This design was run with a modified .lib file in place of the original IHP SG13G2 PDK's. Gate delays, capacitances and power were changed (see the excerpt below), so these are not the results of the original IHP SG13G2. The PDK's .lef, .gds and wire RC files are unchanged.

### src/rtl/rr_burst_xfer.sv
// Burst mover behind a 4-way round-robin arbiter. It samples a one-hot grant while idle,
// streams len+1 beats from the granted source over valid/ready, then holds off for a short gap.
module rr_burst_xfer #(
    parameter int DATA_W  = 8,
    parameter int LEN_W   = 4,
    parameter int GAP_CYC = 2
) (
    input  logic                  clk,
    input  logic                  rst_n,
    input  logic [3:0]            gnt,
    input  logic [3:0]            req_in,
    input  logic [4*DATA_W-1:0]   src_data,
    input  logic [4*LEN_W-1:0]    src_len,
    output logic [3:0]            src_pop,
    output logic [3:0]            src_done,
    output logic                  m_valid,
    output logic [DATA_W-1:0]     m_data,
    output logic                  m_last,
    output logic [1:0]            m_src,
    input  logic                  m_ready,
    output logic                  busy,
    output logic                  gnt_err
);

    localparam int GAP_W = (GAP_CYC > 1) ? $clog2(GAP_CYC) : 1;

    typedef enum logic [1:0] {
        ST_IDLE = 2'd0,
        ST_XFER = 2'd1,
        ST_GAP  = 2'd2
    } state_t;

    state_t             r_state, w_state_nx;
    logic [1:0]         r_idx, w_idx_nx;
    logic [LEN_W-1:0]   r_len, w_len_nx;
    logic [LEN_W-1:0]   r_beat_cnt, w_beat_nx;
    logic [GAP_W-1:0]   r_gap_cnt, w_gap_nx;
    logic [3:0]         r_done, w_done_nx;
    logic               r_gnt_err, w_err_nx;

    logic               w_gnt_onehot;
    logic [1:0]         w_gnt_idx;
    logic               w_xfer;
    logic               w_hs;
    logic               w_at_last;
    logic [3:0]         w_idx_oh;

    // A grant is usable only if exactly one bit is set.
    assign w_gnt_onehot = (gnt != 4'd0) && ((gnt & (gnt - 4'd1)) == 4'd0);

    always_comb begin
        w_gnt_idx = 2'd0;
        case (gnt)
            4'b0010: w_gnt_idx = 2'd1;
            4'b0100: w_gnt_idx = 2'd2;
            4'b1000: w_gnt_idx = 2'd3;
            default: w_gnt_idx = 2'd0;
        endcase
    end

    assign w_xfer    = (r_state == ST_XFER);
    assign w_hs      = w_xfer && m_ready;
    assign w_at_last = (r_beat_cnt == r_len);
    assign w_idx_oh  = 4'b0001 << r_idx;

    always_ff @(posedge clk or negedge rst_n) begin
        if (!rst_n) begin
            r_state    <= ST_IDLE;
            r_idx      <= 2'd0;
            r_len      <= '0;
            r_beat_cnt <= '0;
            r_gap_cnt  <= '0;
            r_done     <= 4'd0;
            r_gnt_err  <= 1'b0;
        end else begin
            r_state    <= w_state_nx;
            r_idx      <= w_idx_nx;
            r_len      <= w_len_nx;
            r_beat_cnt <= w_beat_nx;
            r_gap_cnt  <= w_gap_nx;
            r_done     <= w_done_nx;
            r_gnt_err  <= w_err_nx;
        end
    end

    always_comb begin
        w_state_nx = r_state;
        w_idx_nx   = r_idx;
        w_len_nx   = r_len;
        w_beat_nx  = r_beat_cnt;
        w_gap_nx   = r_gap_cnt;
        w_done_nx  = 4'd0;
        w_err_nx   = r_gnt_err;
        case (r_state)
            ST_IDLE: begin
                if (w_gnt_onehot) begin
                    // Stale grants (requester already dropped) are ignored.
                    if ((gnt & req_in) != 4'd0) begin
                        w_idx_nx   = w_gnt_idx;
                        w_len_nx   = src_len[w_gnt_idx*LEN_W +: LEN_W];
                        w_beat_nx  = '0;
                        w_state_nx = ST_XFER;
                    end
                end else if (gnt != 4'd0) begin
                    w_err_nx = 1'b1;
                end
            end
            ST_XFER: begin
                if (w_hs) begin
                    if (w_at_last) begin
                        w_done_nx  = w_idx_oh;
                        w_gap_nx   = GAP_W'(GAP_CYC - 1);
                        w_state_nx = ST_GAP;
                    end else begin
                        w_beat_nx = r_beat_cnt + LEN_W'(1);
                    end
                end
            end
            ST_GAP: begin
                if (r_gap_cnt == '0) begin
                    w_state_nx = ST_IDLE;
                end else begin
                    w_gap_nx = r_gap_cnt - GAP_W'(1);
                end
            end
            default: begin
                w_state_nx = ST_IDLE;
            end
        endcase
    end

    assign m_valid  = w_xfer;
    assign m_data   = w_xfer ? src_data[r_idx*DATA_W +: DATA_W] : '0;
    assign m_last   = w_xfer && w_at_last;
    assign m_src    = r_idx;
    assign src_pop  = w_hs ? w_idx_oh : 4'd0;
    assign src_done = r_done;
    assign busy     = (r_state != ST_IDLE);
    assign gnt_err  = r_gnt_err;

endmodule

### config.mk
export PLATFORM = ihp-sg13g2
export DESIGN_NAME = rr_burst_xfer
export DESIGN_NICKNAME = d
export VERILOG_FILES = /design/src/rtl/rr_burst_xfer.sv
export SDC_FILE = /design/constraint.sdc
export NUM_CORES = 1
export LEC_CHECK = 0
export BUFFER_PORTS_ARGS = -buffer_cell sg13g2_buf_1
export CORE_MARGIN = 25
export CORE_UTILIZATION = 35
export CTS_CLUSTER_SIZE = 5
export DETAILED_ROUTE_END_ITERATION = 6
export GPL_TIMING_DRIVEN = 0
export LIB_FILES = /design/modified/sg13g2_stdcell_typ_1p20V_25C.lib
export PLACE_DENSITY = 0.62
export SYNTH_ARGS = -nofsm -noshare
export SYNTH_HDL_FRONTEND = slang
export SYNTH_SLANG_ARGS = --single-unit
### constraint.sdc
create_clock -name clk -period 1.7 [get_ports clk]
set_clock_uncertainty 0.05 [all_clocks]
set_input_delay 0.34 -clock clk [delete_from_list [all_inputs] [get_ports clk]]
set_output_delay 0.34 -clock clk [all_outputs]
set_load 0.005 [all_outputs]
### ihp-sg13g2_excerpts/config.mk
# Some lines of ihp-sg13g2/config.mk
# A value set with ?= is a default, which the design's own settings replace.
export DONT_USE_CELLS += \
sg13g2_lgcp_1 \
sg13g2_sighold \
sg13g2_slgcp_1 \
sg13g2_dfrbp_2
export CORE_MARGIN ?= 17.5
export PLACE_DENSITY ?= 0.65
export MIN_ROUTING_LAYER    ?= Metal2
export MAX_ROUTING_LAYER    ?= Metal5
### ihp-sg13g2_excerpts/tech.lef
# Some lines of ihp-sg13g2/lef/sg13g2_tech.lef
LAYER Metal1
  TYPE ROUTING ;
  DIRECTION HORIZONTAL ;
  PITCH 0.42 ;
  WIDTH 0.16 ;
END Metal1
LAYER Metal2
  TYPE ROUTING ;
  DIRECTION VERTICAL ;
  PITCH 0.48 ;
  WIDTH 0.20 ;
END Metal2
LAYER Metal3
  TYPE ROUTING ;
  DIRECTION HORIZONTAL ;
  PITCH 0.42 ;
  WIDTH 0.20 ;
END Metal3
LAYER Metal4
  TYPE ROUTING ;
  DIRECTION VERTICAL ;
  PITCH 0.48 ;
  WIDTH 0.20 ;
END Metal4
LAYER Metal5
  TYPE ROUTING ;
  DIRECTION HORIZONTAL ;
  PITCH 0.42 ;
  WIDTH 0.20 ;
END Metal5
# Some lines of ihp-sg13g2/lef/sg13g2_stdcell.lef
SITE CoreSite
  CLASS CORE ;
  SIZE 0.48 BY 3.78 ;
END CoreSite
### ihp-sg13g2_excerpts/setRC.tcl
# Some lines of ihp-sg13g2/setRC.tcl
# kohm/um and pF/um, for estimates until the routed wires are extracted.
set_layer_rc -layer Metal2 -resistance 2.53519E-03 -capacitance 1.69121E-04
set_layer_rc -layer Metal3 -resistance 1.54329E-03 -capacitance 1.82832E-04
set_layer_rc -layer Metal4 -resistance 6.31424E-04 -capacitance 1.66454E-04
set_layer_rc -layer Metal5 -resistance 6.84051E-04 -capacitance 8.57431E-05
set_wire_rc -signal -resistance 2.07259E-03 -capacitance 1.73072E-04
set_wire_rc -clock -resistance 2.48603E-03 -capacitance 1.44812E-04
### ihp-sg13g2_excerpts/modified/cells.lib
/* modified .lib (not the original values) */
/* An excerpt, not the whole library; the values are the modified ones that the flow read. It holds,
   for a selection of cell families, the type with the most total area after synthesis (run 1). Some
   cells of the worst setup path after synthesis (run 1) are included. Some of that path's arcs have
   their delay table, with only the index points near the path's slews and loads. Where several
   tables fit an arc's edges, the slowest sets its delay; tables that set no delay on this path are
   left out. Further tables are examples, with their first few index points only. Other cells,
   attributes and tables are omitted. */
/* /design/modified/sg13g2_stdcell_typ_1p20V_25C.lib (modified) */
library (sg13g2_stdcell_typ_1p20V_25C) {
  delay_model : table_lookup;
  capacitive_load_unit (1,pf);
  leakage_power_unit : "1pW";
  time_unit : "1ns";
  voltage_unit : "1V";
  input_threshold_pct_fall : 50;
  input_threshold_pct_rise : 50;
  nom_voltage : 1.2;
  output_threshold_pct_fall : 50;
  output_threshold_pct_rise : 50;
  slew_lower_threshold_pct_fall : 20;
  slew_lower_threshold_pct_rise : 20;
  slew_upper_threshold_pct_fall : 80;
  slew_upper_threshold_pct_rise : 80;
  power_lut_template (POWER_7x7ds1) {
    variable_1 : input_transition_time;
    variable_2 : total_output_net_capacitance;
  }
  lu_table_template (TIMING_DELAY_7x7ds1) {
    variable_1 : input_net_transition;
    variable_2 : total_output_net_capacitance;
  }
  power_lut_template (passive_POWER_7x1ds1) {
    variable_1 : input_transition_time;
  }
  cell (sg13g2_a22oi_1) {
    area : 10.8486;
    cell_leakage_power : 144.42;
    pin (Y) {
      direction : "output";
      function : "!((A1*A2)+(B1*B2))";
      max_capacitance : 0.3;
      timing () {
        related_pin : "A1";
        timing_sense : negative_unate;
        timing_type : combinational;
        cell_rise (TIMING_DELAY_7x7ds1) {
          index_1 ("0.0186, 0.0966");
          index_2 ("0.001, 0.0234, 0.039");
          values ( \
            "0.0627273, 0.215238, 0.31986", \
            "0.0951525, 0.253873, 0.358927" \
          );
        }
      }
    }
    pin (A1) {
      direction : "input";
      capacitance : 0.00310361;
    }
    pin (A2) {
      direction : "input";
      capacitance : 0.00309569;
    }
    pin (B1) {
      direction : "input";
      capacitance : 0.00303787;
    }
    pin (B2) {
      direction : "input";
      capacitance : 0.00301539;
    }
  }
  cell (sg13g2_and2_1) {
    area : 9.072;
    cell_leakage_power : 144.491;
    pin (X) {
      direction : "output";
      function : "(A*B)";
      max_capacitance : 0.3;
      timing () {
        related_pin : "B";
        timing_sense : positive_unate;
        timing_type : combinational;
        cell_fall (TIMING_DELAY_7x7ds1) {
          index_1 ("0.0186, 0.0966");
          index_2 ("0.001, 0.0234");
          values ( \
            "0.0608304, 0.116785", \
            "0.0963922, 0.153467" \
          );
        }
      }
    }
    pin (A) {
      direction : "input";
      capacitance : 0.00241543;
    }
    pin (B) {
      direction : "input";
      capacitance : 0.00240931;
    }
  }
  cell (sg13g2_buf_4) {
    area : 14.5152;
    cell_leakage_power : 226.027;
    pin (X) {
      direction : "output";
      function : "A";
      max_capacitance : 1.2;
      timing () {
        related_pin : "A";
        timing_sense : positive_unate;
        timing_type : combinational;
        cell_rise (TIMING_DELAY_7x7ds1) {
          index_1 ("0.0186, 0.0966, 0.174");
          index_2 ("0.001, 0.0936");
          values ( \
            "0.118341, 0.244608", \
            "0.187979, 0.316221", \
            "0.237255, 0.369628" \
          );
        }
      }
    }
    pin (A) {
      direction : "input";
      capacitance : 0.00366513;
    }
  }
  cell (sg13g2_dfrbpq_1) {
    area : 48.9888;
    cell_leakage_power : 352.256;
    pin (Q) {
      direction : "output";
      function : "IQ";
      max_capacitance : 0.3;
      timing () {
        related_pin : "CLK";
        timing_sense : non_unate;
        timing_type : rising_edge;
        cell_rise (TIMING_DELAY_7x7ds1) {
          index_1 ("0.0186, 0.0966, 0.174");
          index_2 ("0.001, 0.0234");
          values ( \
            "0.161001, 0.228203", \
            "0.199699, 0.267493", \
            "0.226139, 0.293807" \
          );
        }
      }
    }
    pin (CLK) {
      direction : "input";
      capacitance : 0.00235423;
      internal_power () {
        rise_power (passive_POWER_7x1ds1) {
          index_1 ("0.0186, 0.0966, 0.174");
          values ( \
            "0.0148027, 0.0142851, 0.0143204" \
          );
        }
      }
    }
    pin (D) {
      direction : "input";
      capacitance : 0.00120668;
    }
    pin (RESET_B) {
      direction : "input";
      capacitance : 0.00432366;
    }
    ff (IQ,IQN) {
      clear : "RESET_B'";
      clocked_on : "CLK";
      next_state : "D";
    }
  }
  cell (sg13g2_inv_1) {
    area : 5.4432;
    cell_leakage_power : 51.0326;
    pin (Y) {
      direction : "output";
      function : "!(A)";
      max_capacitance : 0.3;
      timing () {
        related_pin : "A";
        timing_sense : negative_unate;
        timing_type : combinational;
        cell_rise (TIMING_DELAY_7x7ds1) {
          index_1 ("0.0186, 0.0966, 0.174");
          index_2 ("0.001, 0.0234");
          values ( \
            "0.0185082, 0.0764072", \
            "0.0358501, 0.114641", \
            "0.0445134, 0.144927" \
          );
        }
      }
    }
    pin (A) {
      direction : "input";
      capacitance : 0.00235131;
    }
  }
  cell (sg13g2_mux4_1) {
    area : 38.1024;
    cell_leakage_power : 562.62;
    pin (X) {
      direction : "output";
      function : "(A0*(!S0*!S1))+(A1*(S0*!S1))+(A2*(!S0*S1))+(A3*(S0*S1))";
      max_capacitance : 0.3;
      timing () {
        related_pin : "S0";
        timing_sense : negative_unate;
        timing_type : combinational;
        when : "(A2 * !A3 * S1)";
        cell_fall (TIMING_DELAY_7x7ds1) {
          index_1 ("0.0966, 0.174, 0.3294");
          index_2 ("0.001, 0.0234");
          values ( \
            "0.309445, 0.416105", \
            "0.342784, 0.449328", \
            "0.391839, 0.498131" \
          );
        }
      }
      internal_power () {
        related_pin : "S1";
        rise_power (POWER_7x7ds1) {
          index_1 ("0.0186, 0.0966");
          index_2 ("0.001, 0.0234, 0.039");
          values ( \
            "0.00936995, 0.00974694, 0.00980453", \
            "0.00973964, 0.0101963, 0.0102262" \
          );
        }
      }
    }
    pin (A0) {
      direction : "input";
      capacitance : 0.00242069;
    }
    pin (A1) {
      direction : "input";
      capacitance : 0.00240097;
    }
    pin (A2) {
      direction : "input";
      capacitance : 0.00241951;
    }
    pin (A3) {
      direction : "input";
      capacitance : 0.00247324;
    }
    pin (S0) {
      direction : "input";
      capacitance : 0.00717644;
    }
    pin (S1) {
      direction : "input";
      capacitance : 0.0043657;
    }
  }
  cell (sg13g2_nand2_1) {
    area : 7.2576;
    cell_leakage_power : 85.3079;
    pin (Y) {
      direction : "output";
      function : "!(A*B)";
      max_capacitance : 0.3;
      timing () {
        related_pin : "A";
        timing_sense : negative_unate;
        timing_type : combinational;
        cell_rise (TIMING_DELAY_7x7ds1) {
          index_1 ("0.0186, 0.0966, 0.174");
          index_2 ("0.001, 0.0234");
          values ( \
            "0.0338498, 0.129422", \
            "0.0651213, 0.192974", \
            "0.0807272, 0.243329" \
          );
        }
      }
      internal_power () {
        related_pin : "B";
        rise_power (POWER_7x7ds1) {
          index_1 ("0.0186, 0.0966, 0.174");
          index_2 ("0.001, 0.0234, 0.039");
          values ( \
            "0.0035294, 0.00379634, 0.00375169", \
            "0.00325338, 0.00355004, 0.00355944", \
            "0.00346387, 0.00343846, 0.0035056" \
          );
        }
      }
    }
    pin (A) {
      direction : "input";
      capacitance : 0.00288593;
    }
    pin (B) {
      direction : "input";
      capacitance : 0.00297812;
    }
  }
  cell (sg13g2_nor3_1) {
    area : 9.072;
    cell_leakage_power : 98.8875;
    pin (Y) {
      direction : "output";
      function : "!(A+B+C)";
      max_capacitance : 0.3;
      timing () {
        related_pin : "A";
        timing_sense : negative_unate;
        timing_type : combinational;
        cell_rise (TIMING_DELAY_7x7ds1) {
          index_1 ("0.0186, 0.0966");
          index_2 ("0.001, 0.0234");
          values ( \
            "0.112079, 0.402379", \
            "0.149416, 0.442357" \
          );
        }
      }
    }
    pin (A) {
      direction : "input";
      capacitance : 0.00231845;
    }
    pin (B) {
      direction : "input";
      capacitance : 0.00232714;
    }
    pin (C) {
      direction : "input";
      capacitance : 0.00223205;
    }
  }
  cell (sg13g2_o21ai_1) {
    area : 9.072;
    cell_leakage_power : 91.1808;
    pin (Y) {
      direction : "output";
      function : "!((A1+A2)*B1)";
      max_capacitance : 0.3;
      timing () {
        related_pin : "A1";
        timing_sense : negative_unate;
        timing_type : combinational;
        cell_rise (TIMING_DELAY_7x7ds1) {
          index_1 ("0.0186, 0.0966, 0.174");
          index_2 ("0.001, 0.0234, 0.039");
          values ( \
            "0.0655047, 0.219154, 0.324364", \
            "0.0934413, 0.250911, 0.356399", \
            "0.111606, 0.27809, 0.383963" \
          );
        }
      }
    }
    pin (A1) {
      direction : "input";
      capacitance : 0.00242752;
    }
    pin (A2) {
      direction : "input";
      capacitance : 0.00240523;
    }
    pin (B1) {
      direction : "input";
      capacitance : 0.00231093;
    }
  }
  cell (sg13g2_or2_1) {
    area : 9.072;
    cell_leakage_power : 116.044;
    pin (X) {
      direction : "output";
      function : "(A+B)";
      max_capacitance : 0.3;
      timing () {
        related_pin : "A";
        timing_sense : positive_unate;
        timing_type : combinational;
        cell_rise (TIMING_DELAY_7x7ds1) {
          index_1 ("0.0186, 0.0966");
          index_2 ("0.001, 0.0234, 0.039");
          values ( \
            "0.0535484, 0.116224, 0.157485", \
            "0.0888539, 0.152027, 0.193338" \
          );
        }
      }
    }
    pin (A) {
      direction : "input";
      capacitance : 0.00209844;
    }
    pin (B) {
      direction : "input";
      capacitance : 0.00195255;
    }
  }
  cell (sg13g2_xnor2_1) {
    area : 14.5152;
    cell_leakage_power : 109.07;
    pin (Y) {
      direction : "output";
      function : "!(A^B)";
      max_capacitance : 0.3;
      timing () {
        related_pin : "A";
        timing_sense : non_unate;
        timing_type : combinational;
        cell_rise (TIMING_DELAY_7x7ds1) {
          index_1 ("0.0186, 0.0966, 0.174");
          index_2 ("0.001, 0.0234");
          values ( \
            "0.0669072, 0.22929", \
            "0.100783, 0.268857", \
            "0.121828, 0.303031" \
          );
        }
      }
    }
    pin (A) {
      direction : "input";
      capacitance : 0.00517205;
    }
    pin (B) {
      direction : "input";
      capacitance : 0.00468125;
    }
  }
}
The following results are with the modified .lib, not the original.
### Cells and area after synthesis (run 1), for the excerpt's cell types

Instances and area
* dfrbpq_1: count 18, total area 881.8 µm²
* mux4_1: count 12, total area 457.2 µm²
* nand2_1: count 13, total area 94.3 µm²
* and2_1: count 8, total area 72.6 µm²
* xnor2_1: count 5, total area 72.6 µm²
* buf_4: count 4, total area 58.1 µm²
* o21ai_1: count 6, total area 54.4 µm²
* nor3_1: count 5, total area 45.4 µm²
* a22oi_1: count 3, total area 32.5 µm²
* or2_1: count 3, total area 27.2 µm²
* inv_1: count 4, total area 21.8 µm²
* other types (18): count 43, total area 477.2 µm²
* all cells: count 124, total area 2295.1 µm²

### Cell delays on the worst setup path before layout (run 1)

OpenSTA, ideal clock, no wires.

* path type: reg2out
* clock arrival at the launching flip-flop: 0.0000 ns

Arcs
* dfrbpq_1: pins CLK to Q, transitions rise to rise, slew at the input 0.0000 ns, fanout 2, output load 0.0088 pF, cell delay 0.1752 ns
* buf_4: pins A to X, transitions rise to rise, slew at the input 0.0486 ns, fanout 5, output load 0.0380 pF, cell delay 0.1959 ns
* buf_4: pins A to X, transitions rise to rise, slew at the input 0.0921 ns, fanout 10, output load 0.0524 pF, cell delay 0.2551 ns
* mux4_1: pins S0 to X, transitions rise to fall, slew at the input 0.1163 ns, fanout 1, output load 0.0024 pF, cell delay 0.3244 ns
* and2_1: pins B to X, transitions fall to fall, slew at the input 0.0521 ns, fanout 1, output load 0.0050 pF, cell delay 0.0862 ns

* arrival: 1.0368 ns
* data required time: 1.3100 ns
* path slack: 0.2732 ns

The following results are with the modified .lib, not the original.
==> impl_metrics.py, run 1 <==
metrics = {
    "power": {
        "combPwrFrac_pct": 48.8,
        "p_clk_share_pct": 9.5,
        "p_sw_uw": 591.2,
        "pwr-share-seq_pct": 41.7,
        "peakVddDrop_mv": 7.854,
        "sw_frac_of_total_pct": 22.12,
        "p_per_area_nw_per_um2": 800.6,
        "total_power_mw": 2.673,
        "intPower_mw": 2.081,
        "p_leak_nw": 192.3,
    },
    "grt": {
        "grt_pass1_wl_mm": 9.288,
        "grt_max_degree": 9,
        "antenna_found_initial": 0,
        "grt_pass1_vias": 1286,
        "overflow": 0,
        "grt_use_total_pct": 5.029,
    },
    "cts": {
        "htree_levels": 2,
        "cts_tree": "done",
        "clk_latency_ns": 0.35,
        "clk_pin_slew_ns": 0.06,
        "cts_root_buffer": "buf_4",
        "numCtsBuffers": 5,
        "ctsHoldBuffers": 0,
        "clock-sinks": 18,
        "clk_path_buf_depth": 2,
    },
    "sta": {
        "drv_fanout": 0,
        "period_minus_slack_ns": 1.757,
        "timing.final.ws_setup_ns": -0.05683,
        "max_clock_freq_ghz": 0.5692,
        "slew_headroom_pct": 86.56,
        "hold_viol": 0,
        "worst_pin_slew_ns": 0.3371,
        "hold_ws_ns": 0.2848,
        "final-max-slew-violation-count": 0,
        "rsz0062_at_grt": "true",
        "finalCritPeriodShare_pct": 103.3,
        "setup_violations": 4,
    },
    "setup_path": {
        "path_class": "register to primary output",
        "crit_path_end_kind": "primary output",
        "cp_cell_sequence": "xnor2_1 -> nand4_1 -> buf_4 -> nor2_2 -> buf_2",
        "path_buf_inv": 2,
        "cp.arrival_ns": 1.37,
        "critPathTopFamily": "buffers and inverters",
        "cpPeakStageDelay_ns": 0.22,
        "crit_fanout": 4,
        "required_ns": 1.31,
        "crit_slowest_cell": "dfrbpq_2",
        "worstSetupStartpointType": "register",
    },
    "place": {
        "place_congestion": 0.5635,
        "postPlaceCellArea_um2": 2927,
        "place_inst": 211,
        "place_hpwl_mm": 5.232,
        "io_buffers": 80,
    },
    "routing": {
        "dr.pass1.iters": 4,
        "drc_errors": 0,
        "vias_per_cell": 5.365,
        "final_antenna_net_count": 0,
        "num_vias": 1234,
        "drt_iter0_drc": 119,
        "drt-total-wl_mm": 6.487,
        "wl_per_cell_um": 28.20,
    },
    "synth": {
        "yosys.cell_types.count": 29,
        "syn_inst": 124,
        "synthesis.area_um2": 2295,
        "yosysWarningCount": 1,
        "synth.avg_cell_area_um2": 18.51,
        "yosysSeqAreaShare_pct": 38.42,
        "synth_nets": 183,
        "yosys_register_bits": 18,
    },
    "die": {
        "core_um2": 6363,
        "rows": 21,
        "initial_core_util_pct": 36.07,
        "num_io_pins": 81,
        "die_w_um": 131.0,
        "nWellTaps": 0,
        "fp.dieArea_um2": 17160,
        "die_y_um": 131.0,
    },
    "layout": {
        "area_growth_syn_to_layout_pct": 45.45,
        "n_antenna_cell": 0,
        "drive_above_1_share_pct": 25.22,
        "post-route-cell-area_um2": 3339,
        "fin_util_pct": 52.47,
        "nets": 289,
        "fill_cells": 383,
        "finalNonFillerCells": 230,
    },
    "flow_run": {
        "maxCapViolations": 0,
    },
    "outcome": {
        "status": "finished, violations left",
        "violations": "negative setup slack",
    },
    "worst_hold_path": {
        "holdCritPathClass": "register to register",
    },
}
-- sequential cells by signal, indices dropped and copies added, names as in the netlist --
name and cells:
r_len 4, r_beat_cnt 4, r_state 2, src_done 4, gnt_err 1, r_gap_cnt 1, m_src 2
-- worst paths after layout --
check / startpoint / end / slack (ns) / depth (start not counted)
setup reg to reg: r_beat_cnt[3]$_DFFE_PN0P_ / r_beat_cnt[3]$_DFFE_PN0P_ / 0.09 / 7
hold / removal: gnt_err$_DFFE_PN0P_ / gnt_err$_DFFE_PN0P_ / 0.28 / 1
hold reg to reg: gnt_err$_DFFE_PN0P_ / gnt_err$_DFFE_PN0P_ / 0.28 / 1
max in group asynchronous: rst_n / src_done[1]$_DFF_PN0_ / 0.71 / 3
min in group asynchronous: rst_n / r_len[2]$_DFFE_PN0P_ / 0.41 / 2
setup / recovery: r_beat_cnt[3]$_DFFE_PN0P_ / m_last / -0.06 / 5
-- layer usage --
metal	wire (um)	up-vias	GRT usage, %
Metal4	92	0	0
Metal1	-	682	-
Metal3	2762	14	7.609
Metal5	0	-	0
Metal2	3633	538	13.14
-- synthesized netlist by cell type (all sizes together) --
cell type | instances | area share [%]
mux2 | 4 | 3.2
nand3b | 1 | 0.55
nand2 | 15 | 5.1
nand3 | 7 | 2.8
mux4 | 12 | 20
dfrbpq | 18 | 38
nor2 | 10 | 3.8
or3 | 1 | 0.55
nand2b | 5 | 2.2
and2 | 8 | 3.2
inv | 5 | 1.3
o21ai | 6 | 2.4
a221oi | 2 | 1.3
xor2 | 1 | 0.63
nor3 | 6 | 2.7
xnor2 | 5 | 3.2
nand4 | 2 | 0.95
a21oi | 1 | 0.40
and3 | 1 | 0.55
buf | 8 | 4.5
or2 | 3 | 1.2
a22oi | 3 | 1.4
-- layout by cell type (no fill, tap or decap), types with 3 or more instances in the layout --
| cell type | instances |
|---|---|
| buf_1 | 86 |
| buf_2 | 14 |
| mux4_1 | 12 |
| dfrbpq_2 | 11 |
| nand2_1 | 10 |
| and2_1 | 8 |
| nor2_2 | 8 |
| buf_4 | 7 |
| nand3_1 | 7 |
| dfrbpq_1 | 7 |
| o21ai_1 | 6 |
| nand2_2 | 5 |
| xnor2_1 | 5 |
| buf_8 | 4 |
| nor3_1 | 4 |
| mux2_1 | 4 |
| buf_16 | 3 |
| or2_1 | 3 |
| nand2b_1 | 3 |
| inv_1 | 3 |
| a22oi_1 | 3 |
-- power by group through the flow --
stage | registers [mW] | logic, mW | clock network [mW]
finish | 1.11 | 1.31 | 0.253
global route | 1.13 | 1.39 | 0.280
CTS | 1.10 | 1.14 | 0.259
detailed placement | 1.11 | 0.947 | 0
global placement | 1.11 | 0.922 | 0
floorplan | 1.09 | 0.694 | 0
-- cell families after synthesis --
family,share of synthesized area [%]
compound gates,5.450
xor+xnor,3.795
buf+inv,5.771
flops,38.42
mux,23.08
simple gates,23.48
-- layout make-up --
cell class,count,area [um^2],area share [%]
clock buffers,7,90.72,2.717
repair buffers,101,863.7,25.87
multi-input cells,93,1319,39.51
inverters,5,34.47,1.033
plain buffers,6,128.8,3.859
flip-flops and latches,18,901.8,27.01
-- per-stage QoR --
stage          TNS (ns)  setup WS (ns)
6_report        -0.1476       -0.05683
5_1_grt         -0.7831        -0.1524
4_1_cts         -0.1820       -0.03641
3_5_place_dp     -3.567        -0.3757
3_3_place_gp   -0.06697       -0.01709
2_1_floorplan         0         0.2732
-- what timing repair did --
| action | in CTS | in global routing |
|---|---|---|
| pin swaps | 5 | 6 |
| setup endpoints to repair | 17 | 15 |
| setup buffers | 7 | 7 |
| gates resized for setup | 27 | 23 |
Note: power is estimated with default switching activity, not from simulation.
==> run 2, diff against run 1 <==
--- a/config.mk
+++ b/config.mk
@@ -11,8 +11,10 @@
 export CTS_CLUSTER_SIZE = 5
 export DETAILED_ROUTE_END_ITERATION = 6
 export GPL_TIMING_DRIVEN = 0
+export HOLD_SLACK_MARGIN = 0.06
 export LIB_FILES = /design/modified/sg13g2_stdcell_typ_1p20V_25C.lib
 export PLACE_DENSITY = 0.62
+export REMOVE_ABC_BUFFERS = 1
 export SYNTH_ARGS = -nofsm -noshare
 export SYNTH_HDL_FRONTEND = slang
 export SYNTH_SLANG_ARGS = --single-unit
The following results are with the modified .lib, not the original.
==> run 2 against run 1 <==
Non-clock buffer count fell by 5. Critical endpoint is now m_data[2]. The flow now finishes without violations. Largest cell class unchanged. Global-route usage fell by 0.25 points. Sequential power barely moved. Count of clock-buffer cells in the layout did not move. Register-to-register slack improved by 0.10 ns.
==> impl_metrics.py, run 2 (synthesis gave the netlist of run 1 again) <==
metrics = {
    "outcome": {
        "status": "finished clean",
    },
    "layout": {
        "layout_common_cells": "buf_1, mux4_1, buf_2, dfrbpq_1, nand2_1",
        "finalNonFillerCells": 225,
        "post-route-cell-area_um2": 3193,
        "drive_above_1_share_pct": 18.67,
        "n_antenna_cell": 0,
        "nets": 284,
        "area_growth_syn_to_layout_pct": 39.13,
        "final_common_cell": "buf_1",
        "fin_util_pct": 50.19,
        "fill_cells": 382,
    },
    "power": {
        "peakVddDrop_mv": 5.377,
        "sw_frac_of_total_pct": 21.72,
        "pwr-share-seq_pct": 44.8,
        "combPwrFrac_pct": 45.3,
        "p_clk_share_pct": 9.9,
        "p_per_area_nw_per_um2": 777.4,
        "intPower_mw": 1.943,
        "p_leak_nw": 199.9,
        "p_sw_uw": 539.2,
    },
    "cts": {
        "clock-sinks": 18,
        "htree_levels": 2,
        "cts_root_buffer": "buf_4",
        "clk_path_buf_depth": 2,
        "ctsHoldBuffers": 0,
        "cts_tree": "done",
        "clk_pin_slew_ns": 0.07,
        "numCtsBuffers": 5,
        "clk_latency_ns": 0.32,
    },
    "die": {
        "die_y_um": 131.0,
        "initial_core_util_pct": 36.07,
        "die_w_um": 131.0,
        "fp.dieArea_um2": 17160,
        "num_io_pins": 81,
        "nWellTaps": 0,
        "core_um2": 6363,
        "rows": 21,
    },
    "grt": {
        "grt_pass1_wl_mm": 9.064,
        "overflow": 0,
        "grt_use_total_pct": 4.781,
        "antenna_found_initial": 0,
        "grt_pass1_vias": 1238,
        "grt_max_degree": 9,
    },
    "sta": {
        "max_clock_freq_ghz": 0.5967,
        "finalCritPeriodShare_pct": 98.59,
        "drv_fanout": 0,
        "worst_pin_slew_ns": 0.3615,
        "rsz0062_at_grt": "true",
        "final-max-slew-violation-count": 0,
        "slew_headroom_pct": 85.58,
        "period_minus_slack_ns": 1.676,
        "setup_violations": 0,
        "hold_viol": 0,
    },
    "setup_path": {
        "required_ns": 1.31,
        "crit_fanout": 5,
        "crit_slowest_cell": "mux4_1",
        "cpPeakStageDelay_ns": 0.29,
        "r2r_slack_ns": 0.19,
        "r2r_cells": 6,
        "cp.arrival_ns": 1.29,
        "cp_cell_sequence": "buf_8 -> mux4_1 -> and2_1 -> buf_1",
        "crit_start": "m_src[0]$_DFFE_PN0P_",
        "worstSetupStartpointType": "register",
        "r2r_end": "r_beat_cnt[3]$_DFFE_PN0P_",
        "reg2reg_from": "r_beat_cnt[0]$_DFFE_PN0P_",
        "crit_end": "m_data[2]",
        "path_class": "register to primary output",
        "crit_path_end_kind": "primary output",
    },
    "routing": {
        "drc_errors": 0,
        "drt-total-wl_mm": 6.148,
        "vias_per_cell": 5.480,
        "wl_per_cell_um": 27.32,
        "final_antenna_net_count": 0,
        "wl_metal2_mm": 3.488,
        "dr.pass1.iters": 5,
        "routed-wl-metal3_mm": 2.589,
        "wl_metal4_um": 70,
        "drt_iter0_drc": 70,
        "num_vias": 1233,
    },
    "place": {
        "place_hpwl_mm": 5.086,
        "place_congestion": 0.5485,
        "postPlaceCellArea_um2": 2845,
        "place_inst": 206,
        "io_buffers": 80,
    },
    "flow_run": {
        "maxCapViolations": 0,
    },
    "worst_hold_path": {
        "holdCritPathClass": "primary input to async pin",
    },
}
==> run 2: worst min path at each step <==
stage                                        to  cells after the start                   from
final                     src_done[1]$_DFF_PN0_                      1                  rst_n
after global routing      src_done[3]$_DFF_PN0_                      1                  rst_n
after CTS                 src_done[3]$_DFF_PN0_                      1                  rst_n
after detailed placement  r_gap_cnt$_DFFE_PN0P_                      2  r_gap_cnt$_DFFE_PN0P_
after global placement    r_gap_cnt$_DFFE_PN0P_                      2  r_gap_cnt$_DFFE_PN0P_
after floorplan           r_gap_cnt$_DFFE_PN0P_                      2  r_gap_cnt$_DFFE_PN0P_
==> run 2: final cells by class <==
type,count,area (um^2),share of cell area [%]
Inverter,5,32.66,1.023
Clock buffer,7,90.72,2.841
Sequential cell,18,892.7,27.95
Timing Repair Buffer,102,878.2,27.50
Multi-Input combinational cell,93,1299,40.68
==> run 2: critical path, delay by kind of cell (launching register included) <==
family	cells	cell delay [ns]
simple gates	1	0.08
buf+inv	2	0.32
flops	1	0.27
mux	1	0.29
==> run 2: per-stage QoR <==
stage | total power [mW] | worst slack, ns | TNS [ns] | hold WS [ns]
global route | 2.609 | -0.1137 | -0.3516 | 0.2972
floorplan | 1.725 | 0.3145 | 0 | 0.2467
global placement | 1.972 | -0.08930 | -0.08930 | 0.2638
finish | 2.483 | 0.02402 | 0 | 0.2841
detailed placement | 2.014 | -0.3851 | -3.644 | 0.2781
CTS | 2.472 | 0.004801 | 0 | 0.2706
==> run 2: repair_timing <==
action / 4_1_cts / 5_1_grt
gates cloned: 0 / 0
pin swaps: 3 / 9
resized for setup: 24 / 13
setup buffers: 7 / 8
setup endpoints to repair: 15 / 14
==> run 2: per-layer routing <==
metal   track usage, %  vias to the layer above  part of all wire, %
Metal1               -                      680                    -
Metal2           12.74                      545                   57
Metal3           7.040                        8                   42
Metal4               0                        0                  1.1
Metal5               0                        -                    0
==> run 2: power groups by stage <==
stage / clock network (mW) / logic (mW) / registers (mW)
2_1_floorplan: 0 / 0.602 / 1.12
3_3_place_gp: 0 / 0.817 / 1.16
3_5_place_dp: 0 / 0.918 / 1.10
4_1_cts: 0.249 / 1.10 / 1.12
5_1_grt: 0.264 / 1.22 / 1.13
6_report: 0.246 / 1.12 / 1.11
==> run 3, diff against run 2 <==
--- a/config.mk
+++ b/config.mk
@@ -5,6 +5,7 @@
 export SDC_FILE = /design/constraint.sdc
 export NUM_CORES = 1
 export LEC_CHECK = 0
+export ABC_CLOCK_PERIOD_IN_PS = 1700
 export BUFFER_PORTS_ARGS = -buffer_cell sg13g2_buf_1
 export CORE_MARGIN = 25
 export CORE_UTILIZATION = 35
@@ -14,6 +15,7 @@
 export HOLD_SLACK_MARGIN = 0.06
 export LIB_FILES = /design/modified/sg13g2_stdcell_typ_1p20V_25C.lib
 export PLACE_DENSITY = 0.62
+export RECOVER_POWER = 100
 export REMOVE_ABC_BUFFERS = 1
 export SYNTH_ARGS = -nofsm -noshare
 export SYNTH_HDL_FRONTEND = slang
The following results are with the modified .lib, not the original.
==> run 3 against run 2 <==
Sequential power hardly changed. Critical endpoint unchanged. Non-clock buffer count stayed put. Largest power group unchanged. Clock power barely moved. Utilization decreased by 0.14 points. Sequential share of layout area up 0.080 points. Setup slack is essentially flat. Flip-flop and latch count is the same. Critical path type unchanged.
==> impl_metrics.py, run 3 (synthesis gave the netlist of run 1 again) <==
metrics = {
    "layout": {
        "final_common_cell": "buf_1",
        "drive_above_1_share_pct": 17.33,
        "fill_cells": 380,
        "multi_input_area_um2": 1292,
        "area_growth_syn_to_layout_pct": 38.74,
        "nets": 284,
        "layout_common_cells": "buf_1, nand2_1, mux4_1, dfrbpq_1, buf_2",
        "finalNonFillerCells": 225,
        "register_area_um2": 892.7,
        "n_antenna_cell": 0,
    },
    "setup_path": {
        "crit_path_end_kind": "primary output",
        "path_buf_inv": 2,
        "cp_cell_sequence": "buf_8 -> mux4_1 -> and2_1 -> buf_1",
        "path_class": "register to primary output",
        "cp.arrival_ns": 1.29,
        "worstSetupStartpointType": "register",
        "required_ns": 1.31,
        "critPathTopFamily": "buffers and inverters",
        "r2r_cells": 6,
        "r2r_slack_ns": 0.18,
        "crit_fanout": 5,
        "reg2reg_from": "r_beat_cnt[0]$_DFFE_PN0P_",
        "cpPeakStageDelay_ns": 0.29,
        "crit_slowest_cell": "mux4_1",
        "r2r_end": "r_beat_cnt[3]$_DFFE_PN0P_",
    },
    "place": {
        "io_buffers": 80,
        "place_congestion": 0.5485,
        "place_inst": 206,
        "place_hpwl_mm": 5.086,
    },
    "sta": {
        "drv_fanout": 0,
        "worst_pin_slew_ns": 0.3633,
        "period_minus_slack_ns": 1.676,
        "final-max-slew-violation-count": 0,
        "setup_violations": 0,
        "rsz0062_at_grt": "true",
        "hold_viol": 0,
        "slew_headroom_pct": 85.51,
        "max_clock_freq_ghz": 0.5965,
        "finalCritPeriodShare_pct": 98.61,
    },
    "die": {
        "die_y_um": 131.0,
        "initial_core_util_pct": 36.07,
        "rows": 21,
        "num_io_pins": 81,
        "core_um2": 6363,
        "nWellTaps": 0,
        "fp.dieArea_um2": 17160,
        "die_w_um": 131.0,
    },
    "cts": {
        "clock-sinks": 18,
        "numCtsBuffers": 5,
        "htree_levels": 2,
        "clk_path_buf_depth": 2,
        "clk_pin_slew_ns": 0.07,
        "cts_tree": "done",
        "ctsHoldBuffers": 0,
        "cts_root_buffer": "buf_4",
        "clk_latency_ns": 0.32,
    },
    "routing": {
        "vias_per_cell": 5.453,
        "routed-wl-metal3_mm": 2.577,
        "wl_metal2_mm": 3.546,
        "drc_errors": 0,
        "wl_per_cell_um": 27.33,
        "drt-total-wl_mm": 6.149,
        "final_antenna_net_count": 0,
        "drt_iter0_drc": 69,
        "num_vias": 1227,
        "dr.pass1.iters": 4,
        "wl_metal4_um": 25,
    },
    "grt": {
        "overflow": 0,
        "grt_use_total_pct": 4.781,
        "grt_pass1_vias": 1238,
        "antenna_found_initial": 0,
        "grt_pass1_wl_mm": 9.064,
        "grt_max_degree": 9,
    },
    "power": {
        "p_clk_share_pct": 9.9,
        "total_power_mw": 2.474,
        "p_sw_uw": 535.5,
        "peakVddDrop_mv": 5.559,
        "pwr-share-seq_pct": 44.9,
        "intPower_mw": 1.939,
        "sw_frac_of_total_pct": 21.64,
        "p_per_area_nw_per_um2": 777.0,
        "p_leak_nw": 200.8,
        "combPwrFrac_pct": 45.2,
    },
    "outcome": {
        "status": "finished clean",
    },
    "flow_run": {
        "maxCapViolations": 0,
    },
    "worst_hold_path": {
        "holdCritPathClass": "primary input to async pin",
    },
}
run 3: power by group through the flow:
stage	Sequential [mW]	Clock [mW]	Combinational [mW]
3_5_place_dp	1.10	0	0.918
5_1_grt	1.13	0.264	1.21
6_report	1.11	0.245	1.12
4_1_cts	1.12	0.249	1.10
2_1_floorplan	1.12	0	0.602
3_3_place_gp	1.16	0	0.817
run 3: worst max path at each step:
stage          cells past startpoint  slack, ns                 startpoint                         to
6_report                           4       0.02       m_src[0]$_DFFE_PN0P_                  m_data[2]
5_1_grt                            4      -0.11  r_beat_cnt[0]$_DFFE_PN0P_                     m_last
3_3_place_gp                       4      -0.09  r_beat_cnt[0]$_DFFE_PN0P_                     m_last
2_1_floorplan                      5       0.31  r_beat_cnt[0]$_DFFE_PN0P_  r_beat_cnt[2]$_DFFE_PN0P_
3_5_place_dp                       5      -0.39       m_src[0]$_DFFE_PN0P_                  m_data[3]
4_1_cts                            7      0.005     r_state[1]$_DFFE_PN0P_                 src_pop[0]
run 3: through the flow:
| stage | setup WS [ns] | TNS (ns) | area [um^2] | util [%] | hold WS, ns |
|---|---|---|---|---|---|
| after floorplan | 0.3145 | 0 | 2192 | - | 0.2467 |
| after global placement | -0.08930 | -0.08930 | 2772 | 43.57 | 0.2638 |
| after detailed placement | -0.3851 | -3.644 | 2845 | 44.71 | 0.2781 |
| after CTS | 0.004801 | 0 | 3128 | 49.16 | 0.2706 |
| after global routing | -0.1137 | -0.4279 | 3184 | 50.04 | 0.2972 |
| final | 0.02358 | 0 | 3184 | 50.04 | 0.2787 |
run 3: timing repair:
| item | in CTS | in global routing |
|---|---|---|
| pin swaps | 3 | 9 |
| setup buffers | 7 | 8 |
| gates resized for setup | 24 | 13 |
| endpoints found under the setup margin | 15 | 14 |
run 3: cell type report:
class                           count  area share [%]
Sequential cell                    18           28.03
Clock buffer                        7           2.849
Inverter                            5           1.026
Multi-Input combinational cell     93           40.57
Timing Repair Buffer              102           27.52
run 3: routing by layer:
layer | up-vias | track usage (%) | share of wire (%)
Metal5 | - | 0 | 0
Metal4 | 0 | 0 | 0.41
Metal2 | 542 | 12.74 | 58
Metal1 | 677 | - | -
Metal3 | 8 | 7.040 | 42
